$ cat src/rtl/cpu_pkg.sv
// Shared definitions for the CPU control sequencer: state encoding, ALU and
// control-class opcodes, and the ALU write-target table. FAULT needs CPU_CTRL_TIMEOUT_EN.
package cpu_pkg;

  typedef enum logic [2:0] {
    ST_IDLE  = 3'd0,
    ST_FETCH = 3'd1,
    ST_EXEC  = 3'd2,
    ST_MEM   = 3'd3,
    ST_HALT  = 3'd4
`ifdef CPU_CTRL_TIMEOUT_EN
    ,
    ST_FAULT = 3'd5
`endif
  } state_t;

  // ALU-class opcodes (low four bits of an ALU-class instruction)
  localparam logic [3:0] OP_ADD     = 4'h0;
  localparam logic [3:0] OP_SUB     = 4'h1;
  localparam logic [3:0] OP_AND     = 4'h2;
  localparam logic [3:0] OP_OR      = 4'h3;
  localparam logic [3:0] OP_XOR     = 4'h4;
  localparam logic [3:0] OP_SHL_A   = 4'h5;
  localparam logic [3:0] OP_SHR_A   = 4'h6;
  localparam logic [3:0] OP_INC_A   = 4'h7;
  localparam logic [3:0] OP_DEC_A   = 4'h8;
  localparam logic [3:0] OP_MOVE_AX = 4'h9;
  localparam logic [3:0] OP_MOVE_XA = 4'hA;
  localparam logic [3:0] OP_PASS_A  = 4'hB;
  localparam logic [3:0] OP_PASS_B  = 4'hC;

  // Control-class opcodes; 8..F decode as NOP
  localparam logic [3:0] CT_LDA  = 4'h0;
  localparam logic [3:0] CT_STA  = 4'h1;
  localparam logic [3:0] CT_JMP  = 4'h2;
  localparam logic [3:0] CT_BZ   = 4'h3;
  localparam logic [3:0] CT_BC   = 4'h4;
  localparam logic [3:0] CT_BN   = 4'h5;
  localparam logic [3:0] CT_BV   = 4'h6;
  localparam logic [3:0] CT_HALT = 4'h7;

  typedef enum logic [1:0] {
    WT_NONE = 2'd0,
    WT_A    = 2'd1,
    WT_X    = 2'd2
  } wr_tgt_t;

  function automatic logic alu_op_defined(input logic [3:0] op);
    return (op <= OP_PASS_B);
  endfunction

  function automatic wr_tgt_t alu_wr_target(input logic [3:0] op);
    case (op)
      OP_ADD, OP_SUB, OP_AND, OP_OR, OP_XOR,
      OP_SHL_A, OP_SHR_A, OP_INC_A, OP_DEC_A, OP_MOVE_AX: return WT_A;
      OP_MOVE_XA:                                         return WT_X;
      default:                                            return WT_NONE;
    endcase
  endfunction

endpackage

$ cat src/rtl/cpu_ctrl_mem_timer.sv
// Memory-phase timeout counter; built only when CPU_CTRL_TIMEOUT_EN is defined.
// Flags expiry on the last MEM cycle so an ack in that same cycle still wins.
`ifdef CPU_CTRL_TIMEOUT_EN
module cpu_ctrl_mem_timer #(
  parameter int TIMEOUT_CYC = 16
) (
  input  logic i_clk,
  input  logic i_rst,
  input  logic i_active,
  input  logic i_ack,
  output logic o_expire
);

  localparam int              CNT_W = $clog2(TIMEOUT_CYC + 1);
  localparam logic [CNT_W-1:0] LAST = CNT_W'(TIMEOUT_CYC - 1);

  logic [CNT_W-1:0] r_cnt;

  // Held at zero outside MEM, so every MEM entry starts from a clean count
  always_ff @(posedge i_clk or posedge i_rst) begin
    if (i_rst) begin
      r_cnt <= '0;
    end else if (!i_active) begin
      r_cnt <= '0;
    end else if (!i_ack) begin
      r_cnt <= r_cnt + 1'b1;
    end
  end

  assign o_expire = i_active && (r_cnt == LAST);

endmodule
`endif

$ cat src/rtl/cpu_ctrl_seq.sv
// Control sequencer for the 8-bit CPU: IDLE/FETCH/EXEC/MEM/HALT with run and
// single-step modes. CPU_CTRL_TIMEOUT_EN adds a MEM timeout leading to FAULT.
module cpu_ctrl_seq
  import cpu_pkg::*;
#(
  parameter int OPC_W       = 5,
  parameter int TIMEOUT_CYC = 16
) (
  input  logic             clk_i,
  input  logic             rst_i,
  input  logic             run_i,
  input  logic             exec_enable_i,
  input  logic [OPC_W-1:0] operation_i,
  input  logic             z_i,
  input  logic             c_i,
  input  logic             v_i,
  input  logic             n_i,
  input  logic             mem_ack_i,
  output logic             pc_inc_o,
  output logic             pc_load_o,
  output logic             ir_load_o,
  output logic [3:0]       alu_op_o,
  output logic             write_enable_a_o,
  output logic             write_enable_x_o,
  output logic             mem_req_o,
  output logic             mem_we_o,
  output logic             busy_o,
  output logic             halted_o,
  output logic             fault_o
);

  state_t     r_state;
  state_t     w_state_next;
  logic       r_exec_d;
  logic       w_start;
  logic       w_is_ctrl;
  logic [3:0] w_low;
  logic       w_is_mem_op;
  logic       w_is_store;
  logic       w_branch_taken;
  logic       w_timeout;
  wr_tgt_t    w_tgt;

  assign w_start     = exec_enable_i & ~r_exec_d;
  assign w_is_ctrl   = operation_i[OPC_W-1];
  assign w_low       = operation_i[3:0];
  assign w_is_mem_op = (w_low == CT_LDA) || (w_low == CT_STA);
  assign w_is_store  = (w_low == CT_STA);
  assign w_tgt       = alu_wr_target(w_low);

  always_comb begin
    w_branch_taken = 1'b0;
    case (w_low)
      CT_JMP:  w_branch_taken = 1'b1;
      CT_BZ:   w_branch_taken = z_i;
      CT_BC:   w_branch_taken = c_i;
      CT_BN:   w_branch_taken = n_i;
      CT_BV:   w_branch_taken = v_i;
      default: w_branch_taken = 1'b0;
    endcase
  end

`ifdef CPU_CTRL_TIMEOUT_EN
  cpu_ctrl_mem_timer #(
    .TIMEOUT_CYC(TIMEOUT_CYC)
  ) u_mem_timer (
    .i_clk    (clk_i),
    .i_rst    (rst_i),
    .i_active (r_state == ST_MEM),
    .i_ack    (mem_ack_i),
    .o_expire (w_timeout)
  );
`else
  assign w_timeout = 1'b0;
`endif

  always_ff @(posedge clk_i or posedge rst_i) begin
    if (rst_i) begin
      r_exec_d <= 1'b0;
    end else begin
      r_exec_d <= exec_enable_i;
    end
  end

  always_ff @(posedge clk_i or posedge rst_i) begin
    if (rst_i) begin
      r_state <= ST_IDLE;
    end else begin
      r_state <= w_state_next;
    end
  end

  always_comb begin
    w_state_next = r_state;
    case (r_state)
      ST_IDLE: begin
        if (run_i || w_start) w_state_next = ST_FETCH;
      end
      ST_FETCH: begin
        w_state_next = ST_EXEC;
      end
      ST_EXEC: begin
        if (w_is_ctrl && w_is_mem_op)            w_state_next = ST_MEM;
        else if (w_is_ctrl && w_low == CT_HALT)  w_state_next = ST_HALT;
        else                                     w_state_next = run_i ? ST_FETCH : ST_IDLE;
      end
      ST_MEM: begin
        // An ack takes priority over a timeout expiring in the same cycle
        if (mem_ack_i) begin
          w_state_next = run_i ? ST_FETCH : ST_IDLE;
        end else if (w_timeout) begin
`ifdef CPU_CTRL_TIMEOUT_EN
          w_state_next = ST_FAULT;
`else
          w_state_next = ST_MEM;
`endif
        end
      end
      ST_HALT: begin
        w_state_next = ST_HALT;
      end
`ifdef CPU_CTRL_TIMEOUT_EN
      ST_FAULT: begin
        w_state_next = ST_FAULT;
      end
`endif
      default: begin
        w_state_next = ST_IDLE;
      end
    endcase
  end

  always_comb begin
    pc_inc_o         = 1'b0;
    pc_load_o        = 1'b0;
    ir_load_o        = 1'b0;
    alu_op_o         = 4'h0;
    write_enable_a_o = 1'b0;
    write_enable_x_o = 1'b0;
    mem_req_o        = 1'b0;
    mem_we_o         = 1'b0;
    busy_o           = 1'b0;
    halted_o         = 1'b0;
    fault_o          = 1'b0;
    case (r_state)
      ST_FETCH: begin
        busy_o    = 1'b1;
        ir_load_o = 1'b1;
        pc_inc_o  = 1'b1;
      end
      ST_EXEC: begin
        busy_o = 1'b1;
        if (!w_is_ctrl) begin
          if (alu_op_defined(w_low)) begin
            alu_op_o         = w_low;
            write_enable_a_o = (w_tgt == WT_A);
            write_enable_x_o = (w_tgt == WT_X);
          end
        end else begin
          pc_load_o = w_branch_taken;
        end
      end
      ST_MEM: begin
        busy_o    = 1'b1;
        mem_req_o = 1'b1;
        mem_we_o  = w_is_store;
        if (mem_ack_i && !w_is_store) begin
          write_enable_a_o = 1'b1;
          alu_op_o         = OP_PASS_B;
        end
      end
      ST_HALT: begin
        halted_o = 1'b1;
      end
`ifdef CPU_CTRL_TIMEOUT_EN
      ST_FAULT: begin
        fault_o = 1'b1;
      end
`endif
      default: begin
        busy_o = 1'b0;
      end
    endcase
  end

endmodule

$ cat config.mk
export PLATFORM = asap7
export DESIGN_NAME = cpu_ctrl_seq
export DESIGN_NICKNAME = d
export VERILOG_FILES = /design/src/rtl/cpu_pkg.sv /design/src/rtl/cpu_ctrl_mem_timer.sv /design/src/rtl/cpu_ctrl_seq.sv
export SDC_FILE = /design/constraint.sdc
export NUM_CORES = 1
export LEC_CHECK = 0
export ABC_AREA = 1
export BUFFER_PORTS_ARGS = -buffer_cell BUFx2_ASAP7_75t_R
export CAP_MARGIN = 20
export CORE_MARGIN = 1
export CORE_UTILIZATION = 44
export CORNER = TC
export CTS_BUF_LIST = BUFx4_ASAP7_75t_R
export DETAILED_ROUTE_END_ITERATION = 8
export PLACE_DENSITY = 0.78
export SLEW_MARGIN = 20
export SYNTH_ARGS = -nofsm -noshare
export SYNTH_HDL_FRONTEND = slang
export SYNTH_SLANG_ARGS = --single-unit
$ cat constraint.sdc
# times in ps, capacitances in fF
create_clock -name clk_i -period 180 [get_ports clk_i]
set_input_delay 18 -clock clk_i [delete_from_list [all_inputs] [get_ports clk_i]]
set_output_delay 18 -clock clk_i [all_outputs]
set_load 2 [all_outputs]
# [Word level (Yosys, flattened, before mapping)]
# Memory sizes are Yosys's and may differ from the RTL's.
# Index checks and enable logic that the tools add are counted.
[totals] regBits=4 mem_bits_ro=32 inputBits=14 out_inout_bits=14 elab_cells=56 n_memories=1
[mem_list] name="(name not given)" words=16 word_bits=2 read_ports=1 rd_ports_with_merged_regs=0 write_ports=0 line_no="cpu_pkg.sv:53" rtl="case (op)"
[classes] order_cmp=1 eq_ne=15 mux=25 bitwise_logic=2 n_reduce_logical=10
[ops] op="$eq 4x3->1 const B" n=4
[ops] op="$pmux 3 s5" n=1
[ops] op="$mux 1" n=14
[ops] op="$mux 3" n=4
[ops] op="$mux 4" n=3
[ops] op="$eq 4x2->1 const B" n=2
[ops] op="$pmux 4 s2" n=1
[ops] op="$eq 3x2->1 const B" n=2
[ops] op="$pmux 1 s5" n=1
[ops] op="$eq 4x1->1 const B" n=1
[ops] op="$le 4x4->1 const B" n=1
[ops] op="$logic_not 4->1" n=1
[ops] op="$ne 2x2->1 const B" n=2
[ops] op="$eq 3x1->1 const B" n=1
[ops] op="$eq 3x3->1 const B" n=1
[ops] op="$logic_and 1x1->1" n=3
[ops] op="$logic_not 3->1" n=1
[ops] op="$reduce_or 3->1" n=1
[ops] op="$eq 2x1->1 const B" n=1
[ops] op="$eq 2x2->1 const B" n=1
[ops] op="$logic_or 1x1->1" n=2
[ops] op="$pmux 1 s2" n=1
[ops] op="$reduce_and 2->1" n=1
[ops] op="$and 1x1->1" n=1
[ops] op="2 further kinds" n=2

# [Logic depth before layout (Yosys ltp)]
# Gate-level depths: netlist of run 1.
[depth] word_depth=5 depth_mapped=6 depth_no_buf=6

# [Worst setup path after synthesis of run 1]
# Ideal clock, no wire load.
[synth_timing] path_kind="flip-flop to output port" startpoint="register r_state[0]" endpoint="output port alu_op_o[2]" t_arrival_ps=176.9 required_ps=162.0 setup_slack_ps=-14.9 path_stages_with_launch=6 n_path_buf=1 path_cell_list="DFFASRHQNx1 INVx3 AND3x1 BUFx3 NAND2x2 NAND2x1"
[synth_between] elab_chain_cells=2 elab_cells_between_ends=3 classes_between="eq/ne: 2; mux: 1"
[synth_lines] item="start, declared" line_no="cpu_ctrl_seq.sv:32" rtl="state_t r_state;"
[synth_lines] item="start signal, assigned" line_no="cpu_ctrl_seq.sv:89" rtl="r_state <= w_state_next;"
[synth_lines] item="$eq 3x2->1" line_no="cpu_ctrl_seq.sv:145" rtl="case (r_state)"
[synth_lines] item="$pmux 4 s2 (*)" line_no="cpu_ctrl_seq.sv:145"
[synth_lines] item="end, declared" line_no="cpu_ctrl_seq.sv:22" rtl="output logic [3:0] alu_op_o,"
# Mark *: on every way between the ends. The rest lies on a longest branch, timed or not.

# [Final worst setup path of run 1]
[layout_timing] startpoint="register r_state[2]" endpoint="output port alu_op_o[2]"
# The elaborated chain is that of the path after synthesis.

==> results of run 1 <==
registers in the layout, summed over array words and instances, names as in the netlist:
signal,count
r_exec_d,1
r_state,3
cells in the final DEF, fill, tap and decap left out:
| master | synthesis | layout |
|---|---|---|
| AND2x2_ASAP7_75t_R | 3 | 2 |
| AND2x4_ASAP7_75t_R | 0 | 1 |
| AND3x1_ASAP7_75t_R | 9 | 6 |
| AND3x4_ASAP7_75t_R | 1 | 4 |
| AND4x1_ASAP7_75t_R | 1 | 1 |
| AO21x1_ASAP7_75t_R | 3 | 3 |
| AOI21x1_ASAP7_75t_R | 2 | 2 |
| BUFx2_ASAP7_75t_R | 2 | 17 |
| BUFx3_ASAP7_75t_R | 1 | 18 |
| BUFx4_ASAP7_75t_R | 0 | 3 |
| BUFx6f_ASAP7_75t_R | 2 | 5 |
| DFFASRHQNx1_ASAP7_75t_R | 4 | 4 |
| INVx1_ASAP7_75t_R | 9 | 9 |
| INVx2_ASAP7_75t_R | 1 | 1 |
| INVx3_ASAP7_75t_R | 2 | 1 |
| INVx4_ASAP7_75t_R | 0 | 1 |
| NAND2x1_ASAP7_75t_R | 8 | 8 |
| NAND2x2_ASAP7_75t_R | 1 | 1 |
| NAND3x1_ASAP7_75t_R | 2 | 2 |
| NAND3x2_ASAP7_75t_R | 1 | 1 |
| NOR2x1_ASAP7_75t_R | 5 | 4 |
| NOR2x2_ASAP7_75t_R | 4 | 5 |
| NOR3x2_ASAP7_75t_R | 0 | 1 |
| OA21x2_ASAP7_75t_R | 3 | 3 |
| OAI21x1_ASAP7_75t_R | 2 | 2 |
| OAI22x1_ASAP7_75t_R | 1 | 1 |
| OR3x1_ASAP7_75t_R | 2 | 2 |
| TIEHIx1_ASAP7_75t_R | 1 | 4 |
| TIELOx1_ASAP7_75t_R | 1 | 1 |
final timing paths:
| kind | endpoint | slack (ps) | depth (start not counted) |
|---|---|---|---|
| setup / recovery | alu_op_o[2] | -68 | 5 |
| setup reg to reg | r_state[0] | -27 | 6 |
| hold reg to reg | r_state[0] | 92 | 3 |
| max in group asynchronous | r_state[0] | 156 | 4 |
| hold / removal | r_state[1] | 12 | 4 |
| min in group clk_i | r_exec_d | 13 | 3 |
cell families after synthesis:
logic type             after synthesis  share of synthesized area
and+or+nand+nor                     38                     0.5162
other                                2                    0.01083
DFF                                  4                     0.1877
buffers and inverters               17                     0.1390
AOI/OAI and AO/OA                   11                     0.1462
power by group:
| part | switching, uW | internal [uW] | leakage, uW |
|---|---|---|---|
| Clock | 9.71 | 29.5 | 0.000358 |
| Sequential | 3.10 | 32.6 | 0.000667 |
| Combinational | 113 | 116 | 0.0108 |
| Total | 125 | 178 | 0.0118 |
repair_timing:
action	CTS	global route
gates resized for setup	19	10
setup buffers	4	1
hold endpoints to repair	5	0
endpoints found under the setup margin	15	16
pin swaps	10	6
gates cloned	0	0
hold buffers	4	0
worst max-delay path: stages, from the launching register on:
cell,delay [ps]
DFFASRHQNx1_ASAP7_75t_R,81
BUFx3_ASAP7_75t_R,32
AND3x4_ASAP7_75t_R,26
NAND2x2_ASAP7_75t_R,15
NAND2x1_ASAP7_75t_R,11
BUFx3_ASAP7_75t_R,20
per-stage QoR:
| stage | total power, uW | setup WS [ps] | instance area, um2 | hold WS [ps] |
|---|---|---|---|---|
| after floorplan | 162.0 | -14.93 | 8.209 | 5.455 |
| after global placement | 208.9 | -25.48 | 11.04 | 23.97 |
| after detailed placement | 209.9 | -27.40 | 11.04 | 24.35 |
| after CTS | 287.7 | -66.34 | 12.51 | 12.26 |
| after global routing | 315.0 | -74.91 | 13.02 | 12.84 |
| final | 303.3 | -68.38 | 13.02 | 11.93 |
area by class of cell:
class                      instances  share of cell area
tie                                5             0.01680
tap                               30             0.06719
timing repair buffer              40              0.2721
sequential                         4              0.1165
clock buffer                       3             0.02352
inverter                          12             0.04703
multi-input combinational         49              0.4569
metal layers:
metal / vias up / GRT usage / wire, um / share of wire
M7: - / 0 / 0 / 0
M6: 0 / 0 / 0 / 0
M5: 0 / 0.03583 / 10 / 0.059
M4: 17 / 0.01856 / 13 / 0.077
M3: 39 / 0.1079 / 90 / 0.53
M2: 362 / 0.09617 / 55 / 0.33
M1: 302 / - / - / -
==> flow_summary.json, run 1 <==
{
  "run_status": "finished with violations",
  "violations": "setup timing",
  "clock-root-buffer": "BUFx4_ASAP7_75t_R",
  "timing.setup.tns_ps": -803.1,
  "core_area_um2": 17.06,
  "fillerInstances": 91,
  "final.setup_skew_ps": 0.6689,
  "numCtsBuffers": 3,
  "cts_htree_levels": 1,
  "fin_cells": 143,
  "insertion_delay_ps": 44,
  "max_cap_viol_count": 0,
  "list_of_most_frequent_post_synthesis_cells": "9 x AND3x1_ASAP7_75t_R, 9 x INVx1_ASAP7_75t_R, 8 x NAND2x1_ASAP7_75t_R",
  "post-route-util": 0.7632,
  "report.final.setup_viol": 16,
  "tritoncts": "built",
  "cellLeakagePower_uw": 0.01184,
  "seq_cell_area_um2": 1.516,
  "power_per_cell_area_nw_per_um2": 23300,
  "via_count_of_the_first_global_routing_pass": 695,
  "max_slew.worst_pin.slew_ps": 62.10,
  "final_nets": 129,
  "multiInputGateArea_um2": 5.949,
  "track_usage": 0.05288,
  "placementRows": 15,
  "critical_path_peak_fanout": 4,
  "netlist_top_cells_area": "DFFASRHQNx1_ASAP7_75t_R 19%, AND3x1_ASAP7_75t_R 9.7%, NAND2x1_ASAP7_75t_R 8.7%",
  "grt_max_degree": 9,
  "start_of_the_worst_register_to_register_path": "r_state[2]",
  "setup.worst_path.start": "r_state[2]",
  "synth-seq-area-share": 0.1877,
  "worst_setup_hold_path_clk_slew_ps": 10,
  "via_per_inst": 5.035,
  "setup.worst_path.start_class": "flop",
  "yosys.area.top_type": "DFFASRHQNx1_ASAP7_75t_R",
  "main_flop_type_after_synthesis": "DFFASRHQNx1_ASAP7_75t_R",
  "fmax_mhz": 4026,
  "grt_first_pass_wirelength_um": 277,
  "ys_async_sr_fraction": 1.000,
  "floorplan.die_area_um2": 39.49,
  "class_of_the_most_critical_setup_path": "reg2out",
  "die-width_um": 6.284,
  "first_iter_violations": 1,
  "initial_utilization": 0.4735,
  "io_buffers": 26,
  "drt.antenna.violating_nets": 0,
  "area_fraction_of_the_dominant_cell_type_after_synthesis": 0.1877,
  "critPathRequiredTime_ps": 162,
  "worst_ir_drop_vdd_mv": 8.494,
  "post_place_cells": 132,
  "hold_viol": 0,
  "insertedDiodeCount": 0,
  "synth.ff_latch_count": 4,
  "hold_class": "in2async",
  "relSlewSlack": 0.8059,
  "grt_setup_unrepaired": "true",
  "globalRouteOverflowTotal": 0,
  "gp_congestion": 0.4937,
  "die_height_um": 6.284,
  "total_half_perimeter_wirelength_after_legalization_and_detailed_placement_um": 135,
  "ys_types": 26,
  "area_growth_syn_to_layout_pct": 61.20,
  "top_level_ports": 28,
  "total_clock_sinks": 4,
  "final_min_period_over_clock_period": 1.380,
  "crit_path_end_kind": "output port",
  "layout-drive-gt1-share": 0.5664,
  "via_count": 720,
  "timing.final.max_slew_violations": 0,
  "cts.path.max_buffers": 2,
  "cp_data_arrival_time_ps": 230,
  "drc": 0,
  "final_period_minus_worst_setup_slack_ps": 248.4,
  "route.detailed.wl_per_inst_um": 1.182,
  "detail_route.first_pass.iterations": 2,
  "postRouteWirelength_um": 169,
  "cell_area_after_technology_mapping_um2": 8.077,
  "netlist_instances": 72,
  "fin_ws_ps": -68.38,
  "yosysWarnings": 1,
  "postSynthAreaPerCell_um2": 0.1122
}
Note: power is estimated with default switching activity, not from simulation.
==> run 2, diff against run 1 <==
Settings changed: SETUP_SLACK_MARGIN set to 30.0.
==> run 2 against run 1 <==
The flow still finishes with violations (setup timing). Critical path type unchanged. Utilization increased by 2.4 points. Design area increased by 3.1%. Combinational power about the same. Non-clock buffer count increased by 4. Sequential cell count unchanged. Sequential share of layout area decreased by 0.35 points. Power decreased by 0.55%.
==> flow_summary.json, run 2 (same netlist as run 1, synthesis figures left out) <==
{
  "run_status": "finished with violations",
  "violations": "setup timing",
  "final_min_period_over_clock_period": 1.322,
  "power_report.internal_total_uw": 176.8,
  "io_buffers": 26,
  "post_place_cells": 134,
  "max_cap_viol_count": 0,
  "final_period_minus_worst_setup_slack_ps": 238.0,
  "first_iter_violations": 5,
  "power_frac_clock": 0.130,
  "globalRouteOverflowTotal": 0,
  "route.detailed.wl_per_inst_um": 1.170,
  "insertedDiodeCount": 0,
  "worst_setup_hold_path_clk_slew_ps": 10,
  "layout-drive-gt1-share": 0.5897,
  "cellLeakagePower_uw": 0.01287,
  "area_growth_syn_to_layout_pct": 66.25,
  "grt_first_pass_wirelength_um": 290,
  "via_count_of_the_first_global_routing_pass": 719,
  "seq_cell_area_um2": 1.516,
  "endpoint": "alu_op_o[3]",
  "reg2reg_to": "r_state[0]",
  "worst-path-stages": 6,
  "final.setup_skew_ps": 0.8293,
  "critical-path-top-cell-by-count": "NAND2x1_ASAP7_75t_R",
  "crit_path_end_kind": "output port",
  "grt_max_degree": 9,
  "critical_path.max_stage_delay_ps": 58,
  "numCtsBuffers": 3,
  "wl_m4_um": 19,
  "class_of_the_most_critical_setup_path": "reg2out",
  "hold_viol": 0,
  "routedLengthm2_um": 53,
  "drt.antenna.violating_nets": 0,
  "total_half_perimeter_wirelength_after_legalization_and_detailed_placement_um": 141.5,
  "power_per_cell_area_nw_per_um2": 22460,
  "clock-root-buffer": "BUFx4_ASAP7_75t_R",
  "net-switching-power_uw": 124.9,
  "report.final.setup_viol": 16,
  "tritoncts": "built",
  "initial_utilization": 0.4735,
  "setup.worst_path.start": "r_state[2]",
  "core_area_um2": 17.06,
  "critical_path_peak_fanout": 6,
  "die_height_um": 6.284,
  "ff2ff_setup_slack_ps": -35,
  "relSlewSlack": 0.8787,
  "grt_setup_unrepaired": "true",
  "reg.largest.list": "r_state: 3 flops, r_exec_d: 1 flops",
  "fin_ws_ps": -58.04,
  "drc": 0,
  "postRouteWirelength_um": 172,
  "power_switching_share": 0.4140,
  "largest_register_ffs": 3,
  "final_nets": 133,
  "max_slew.worst_pin.slew_ps": 38.83,
  "route.m3.wl_um": 83,
  "critPathRequiredTime_ps": 162,
  "hold_slack_ps": 11.96,
  "detail_route.first_pass.iterations": 2,
  "gp_congestion": 0.4823,
  "via_per_inst": 4.952,
  "cpMaxStageDelayCell": "DFFASRHQNx1_ASAP7_75t_R",
  "insertion_delay_ps": 44,
  "multiInputGateArea_um2": 5.847,
  "track_usage": 0.05560,
  "placementRows": 15,
  "power_frac_comb": 0.746,
  "fin_cells": 147,
  "die-width_um": 6.284,
  "cpLargestDelayFamily": "simple AND/OR/NAND/NOR gates",
  "mostFrequentLayoutCell": "BUFx3_ASAP7_75t_R",
  "start_of_the_worst_register_to_register_path": "r_state[2]",
  "topRoutingLayerUsed": "M5",
  "floorplan.die_area_um2": 39.49,
  "fmax_mhz": 4201,
  "cts.path.max_buffers": 2,
  "fillerInstances": 97,
  "top_level_ports": 28,
  "critical_path.n_buffers_inverters": 2,
  "hold_class": "in2async",
  "via_count": 728,
  "setup.worst_path.start_class": "flop",
  "report.power.total_uw": 301.7,
  "worst_ir_drop_vdd_mv": 7.935,
  "total_clock_sinks": 4,
  "pwr-share-seq": 0.124,
  "cp_data_arrival_time_ps": 220,
  "final_cell_mix": "19 x BUFx3_ASAP7_75t_R, 18 x BUFx2_ASAP7_75t_R, 8 x INVx1_ASAP7_75t_R, 8 x NAND2x1_ASAP7_75t_R, 7 x BUFx6f_ASAP7_75t_R",
  "crit_path_cell_trace": "BUFx6f -> NAND3x2 -> NOR2x2 -> NAND2x1 -> NAND2x1 -> BUFx3",
  "cts_htree_levels": 1,
  "timing.final.max_slew_violations": 0,
  "worstRegToRegCells": 10,
  "registers.top_by_ff_count": "r_state"
}
==> run 2: worst min path at each step <==
stage / startpoint / endpoint
floorplan: rst_i / r_exec_d
global placement: rst_i / r_exec_d
detailed placement: rst_i / r_exec_d
CTS: rst_i / r_state[0]
global route: exec_enable_i / r_exec_d
finish: rst_i / r_state[0]
==> run 2: layout make-up <==
type	count	share of cell area
multi-input cells	49	0.4354
repair buffers	44	0.2975
inverters	12	0.04995
tie cells	5	0.01629
flip-flops and latches	4	0.1129
clock buffers	3	0.02280
well taps	30	0.06515
==> run 2: stage by stage <==
stage / setup TNS (ps) / utilization / worst slack (ps) / instance area [um2]
6_report: -718.7 / 0.7872 / -58.04 / 13.43
5_1_grt: -809.3 / 0.7872 / -64.98 / 13.43
4_1_cts: -671.9 / 0.7385 / -58.21 / 12.60
3_5_place_dp: -107.7 / 0.6615 / -18.68 / 11.28
3_3_place_gp: -89.88 / 0.6615 / -14.44 / 11.28
2_1_floorplan: -98.44 / - / -14.92 / 8.223
==> run 2: tightest hold or removal path: cells and delay by family <==
family	cells	cell delay [ps]
buffers and inverters	4	65
==> run 2: repair_timing <==
| action | in CTS | in global routing |
|---|---|---|
| setup buffers | 2 | 4 |
| endpoints found under the hold margin | 5 | 0 |
| endpoints found under the setup margin | 16 | 16 |
| gates resized for setup | 19 | 9 |
| pin swaps | 7 | 4 |
| hold buffers | 4 | 0 |
==> run 2: per-layer routing <==
| metal | global-route usage | vias to the layer above |
|---|---|---|
| M5 | 0.03688 | 0 |
| M6 | 0 | 0 |
| M3 | 0.1048 | 44 |
| M2 | 0.1028 | 358 |
| M1 | - | 310 |
| M4 | 0.02990 | 16 |
| M7 | 0 | - |
==> run 2: power groups by stage <==
stage	logic (uW)	registers, uW	clock network (uW)
2_1_floorplan	114	47.8	0
3_3_place_gp	176	37.4	0
3_5_place_dp	177	37.5	0
4_1_cts	200	37.1	39.7
5_1_grt	235	37.8	41.2
6_report	225	37.4	39.3
==> run 3, diff against run 2 <==
Clock period 180 ps to 190 ps, I/O delays scaled along.
==> run 3 against run 2 <==
Critical path type unchanged. Sequential cell count stayed put. Sequential power is 10% lower. Via count stayed put. Utilization is 1.6 points lower. The run still ends with setup timing unresolved. Count of clock-buffer cells in the layout stayed put. First-iteration DRC count is 120% higher. Critical path depth is 1 higher. Global-route usage is 0.40 points higher. Largest cell class unchanged. Critical endpoint is now alu_op_o[2].
==> flow_summary.json, run 3 (same netlist as run 1, synthesis figures left out) <==
{
  "route.detailed.wl_per_inst_um": 1.212,
  "grt_first_pass_wirelength_um": 310,
  "class_of_the_most_critical_setup_path": "reg2out",
  "hold_viol": 0,
  "hold_slack_ps": 13.85,
  "via_per_inst": 4.986,
  "grt_max_degree": 9,
  "total_clock_sinks": 4,
  "detail_route.first_pass.iterations": 2,
  "cellLeakagePower_uw": 0.01241,
  "fmax_mhz": 4131,
  "floorplan.die_area_um2": 39.49,
  "die_height_um": 6.284,
  "cpMaxStageDelayCell": "DFFASRHQNx1_ASAP7_75t_R",
  "tritoncts": "built",
  "mostFrequentLayoutCell": "BUFx2_ASAP7_75t_R",
  "postRouteWirelength_um": 177,
  "cts_htree_levels": 1,
  "violations": "setup timing",
  "placement.setup.worst_slack_ps": -7.789,
  "report.final.setup_viol": 15,
  "final_period_minus_worst_setup_slack_ps": 242.1,
  "wl_m4_um": 13,
  "post-route-util": 0.7709,
  "crit_path_end_kind": "output port",
  "io_buffers": 26,
  "total_half_perimeter_wirelength_after_legalization_and_detailed_placement_um": 140.6,
  "worst_setup_hold_path_clk_slew_ps": 10,
  "setup.worst_path.start_class": "flop",
  "core_area_um2": 17.06,
  "insertion_delay_ps": 44,
  "max_slew.worst_pin.slew_ps": 36.16,
  "run_status": "finished with violations",
  "timing.final.max_slew_violations": 0,
  "critical_path_peak_fanout": 6,
  "drc": 0,
  "multiInputGateArea_um2": 5.715,
  "reg.largest.list": "r_state: 3 flops, r_exec_d: 1 flops",
  "power_per_cell_area_nw_per_um2": 21850,
  "initial_utilization": 0.4735,
  "cpLargestDelayFamily": "simple AND/OR/NAND/NOR gates",
  "globalRouteOverflowTotal": 0,
  "routedLengthm2_um": 55,
  "fillerInstances": 100,
  "fin_ws_ps": -52.09,
  "largest_register_ffs": 3,
  "area_growth_syn_to_layout_pct": 62.82,
  "via_count_of_the_first_global_routing_pass": 776,
  "critPathRequiredTime_ps": 171,
  "final.setup_skew_ps": 0.8427,
  "hold_class": "in2reg",
  "max_cap_viol_count": 0,
  "top_level_ports": 28,
  "insertedDiodeCount": 0,
  "final_nets": 132,
  "drt.antenna.violating_nets": 0,
  "final_min_period_over_clock_period": 1.274,
  "worst_ir_drop_vdd_mv": 6.570,
  "die-width_um": 6.284,
  "cts.path.max_buffers": 2,
  "via_count": 728,
  "gp_congestion": 0.4891,
  "final_cell_mix": "19 x BUFx2_ASAP7_75t_R, 17 x BUFx3_ASAP7_75t_R, 9 x INVx1_ASAP7_75t_R, 8 x NAND2x1_ASAP7_75t_R",
  "grt_setup_unrepaired": "true",
  "seq_cell_area_um2": 1.516,
  "layout-drive-gt1-share": 0.5603,
  "cp_data_arrival_time_ps": 223,
  "clock-root-buffer": "BUFx4_ASAP7_75t_R",
  "critical_path.n_buffers_inverters": 3,
  "first_iter_violations": 11,
  "track_usage": 0.05958,
  "placementRows": 15,
  "registers.top_by_ff_count": "r_state",
  "numCtsBuffers": 3,
  "relSlewSlack": 0.8870,
  "critical_path.max_stage_delay_ps": 57,
  "crit_path_cell_trace": "BUFx6f -> INVx4 -> NAND3x2 -> NOR2x2 -> NAND3x1 -> NAND2x1 -> BUFx3",
  "route.m3.wl_um": 93
}
==> run 3: path summary, 6_finish.rpt <==
| path | cells past startpoint | slack (ps) | to | from |
|---|---|---|---|---|
| hold reg to reg | 3 | 93 | r_state[0] | r_exec_d |
| min in group asynchronous | 4 | 14 | r_exec_d | rst_i |
| hold / removal | 3 | 14 | r_exec_d | exec_enable_i |
| max in group asynchronous | 4 | 165 | r_state[2] | rst_i |
| setup reg to reg | 8 | -18 | r_state[0] | r_state[1] |
| setup / recovery | 7 | -52 | alu_op_o[2] | r_state[1] |
==> run 3: repair_timing <==
item / CTS / global route
resized for setup: 16 / 8
setup endpoints to repair: 16 / 16
pin swaps: 9 / 8
setup buffers: 5 / 3
hold endpoints to repair: 5 / 0
hold buffers: 4 / 0
==> run 3: stage by stage <==
step / instances / area (um2) / setup TNS, ps / power, uW
after CTS: 143 / 12.61 / -564.8 / 271.1
after global placement: 131 / 11.01 / -23.48 / 196.8
after global routing: 146 / 13.15 / -670.5 / 299.1
final: 146 / 13.15 / -575.7 / 287.3
after detailed placement: 131 / 11.01 / -33.81 / 198.3
after floorplan: 75 / 8.209 / -22.61 / 153.3
==> run 3: cell type report <==
class / instances / share of cell area
Sequential cell: 4 / 0.1153
Timing Repair Buffer: 43 / 0.2960
Inverter: 12 / 0.04767
Clock buffer: 3 / 0.02328
Multi-Input combinational cell: 49 / 0.4346
Tap cell: 30 / 0.06652
Tie cell: 5 / 0.01663
==> run 3: report_power, final <==
group,internal [uW],leakage [uW],total (uW),switching [uW]
Combinational,111,0.0114,216,104
Sequential,30.9,0.000667,33.6,2.70
Clock,28.0,0.000358,38.0,10.0
Total,170,0.0124,287,117
==> run 3: metal layers <==
layer	vias up	part of all wire	track usage
M2	357	0.31	0.1094
M6	0	0	0
M1	309	-	-
M7	-	0	0
M4	17	0.073	0.02062
M5	0	0.085	0.04004
M3	45	0.53	0.1212
==> run 3: worst min-delay path: cells and delay by family <==
kind     cells  cell delay [ps]
buf+inv      3               51
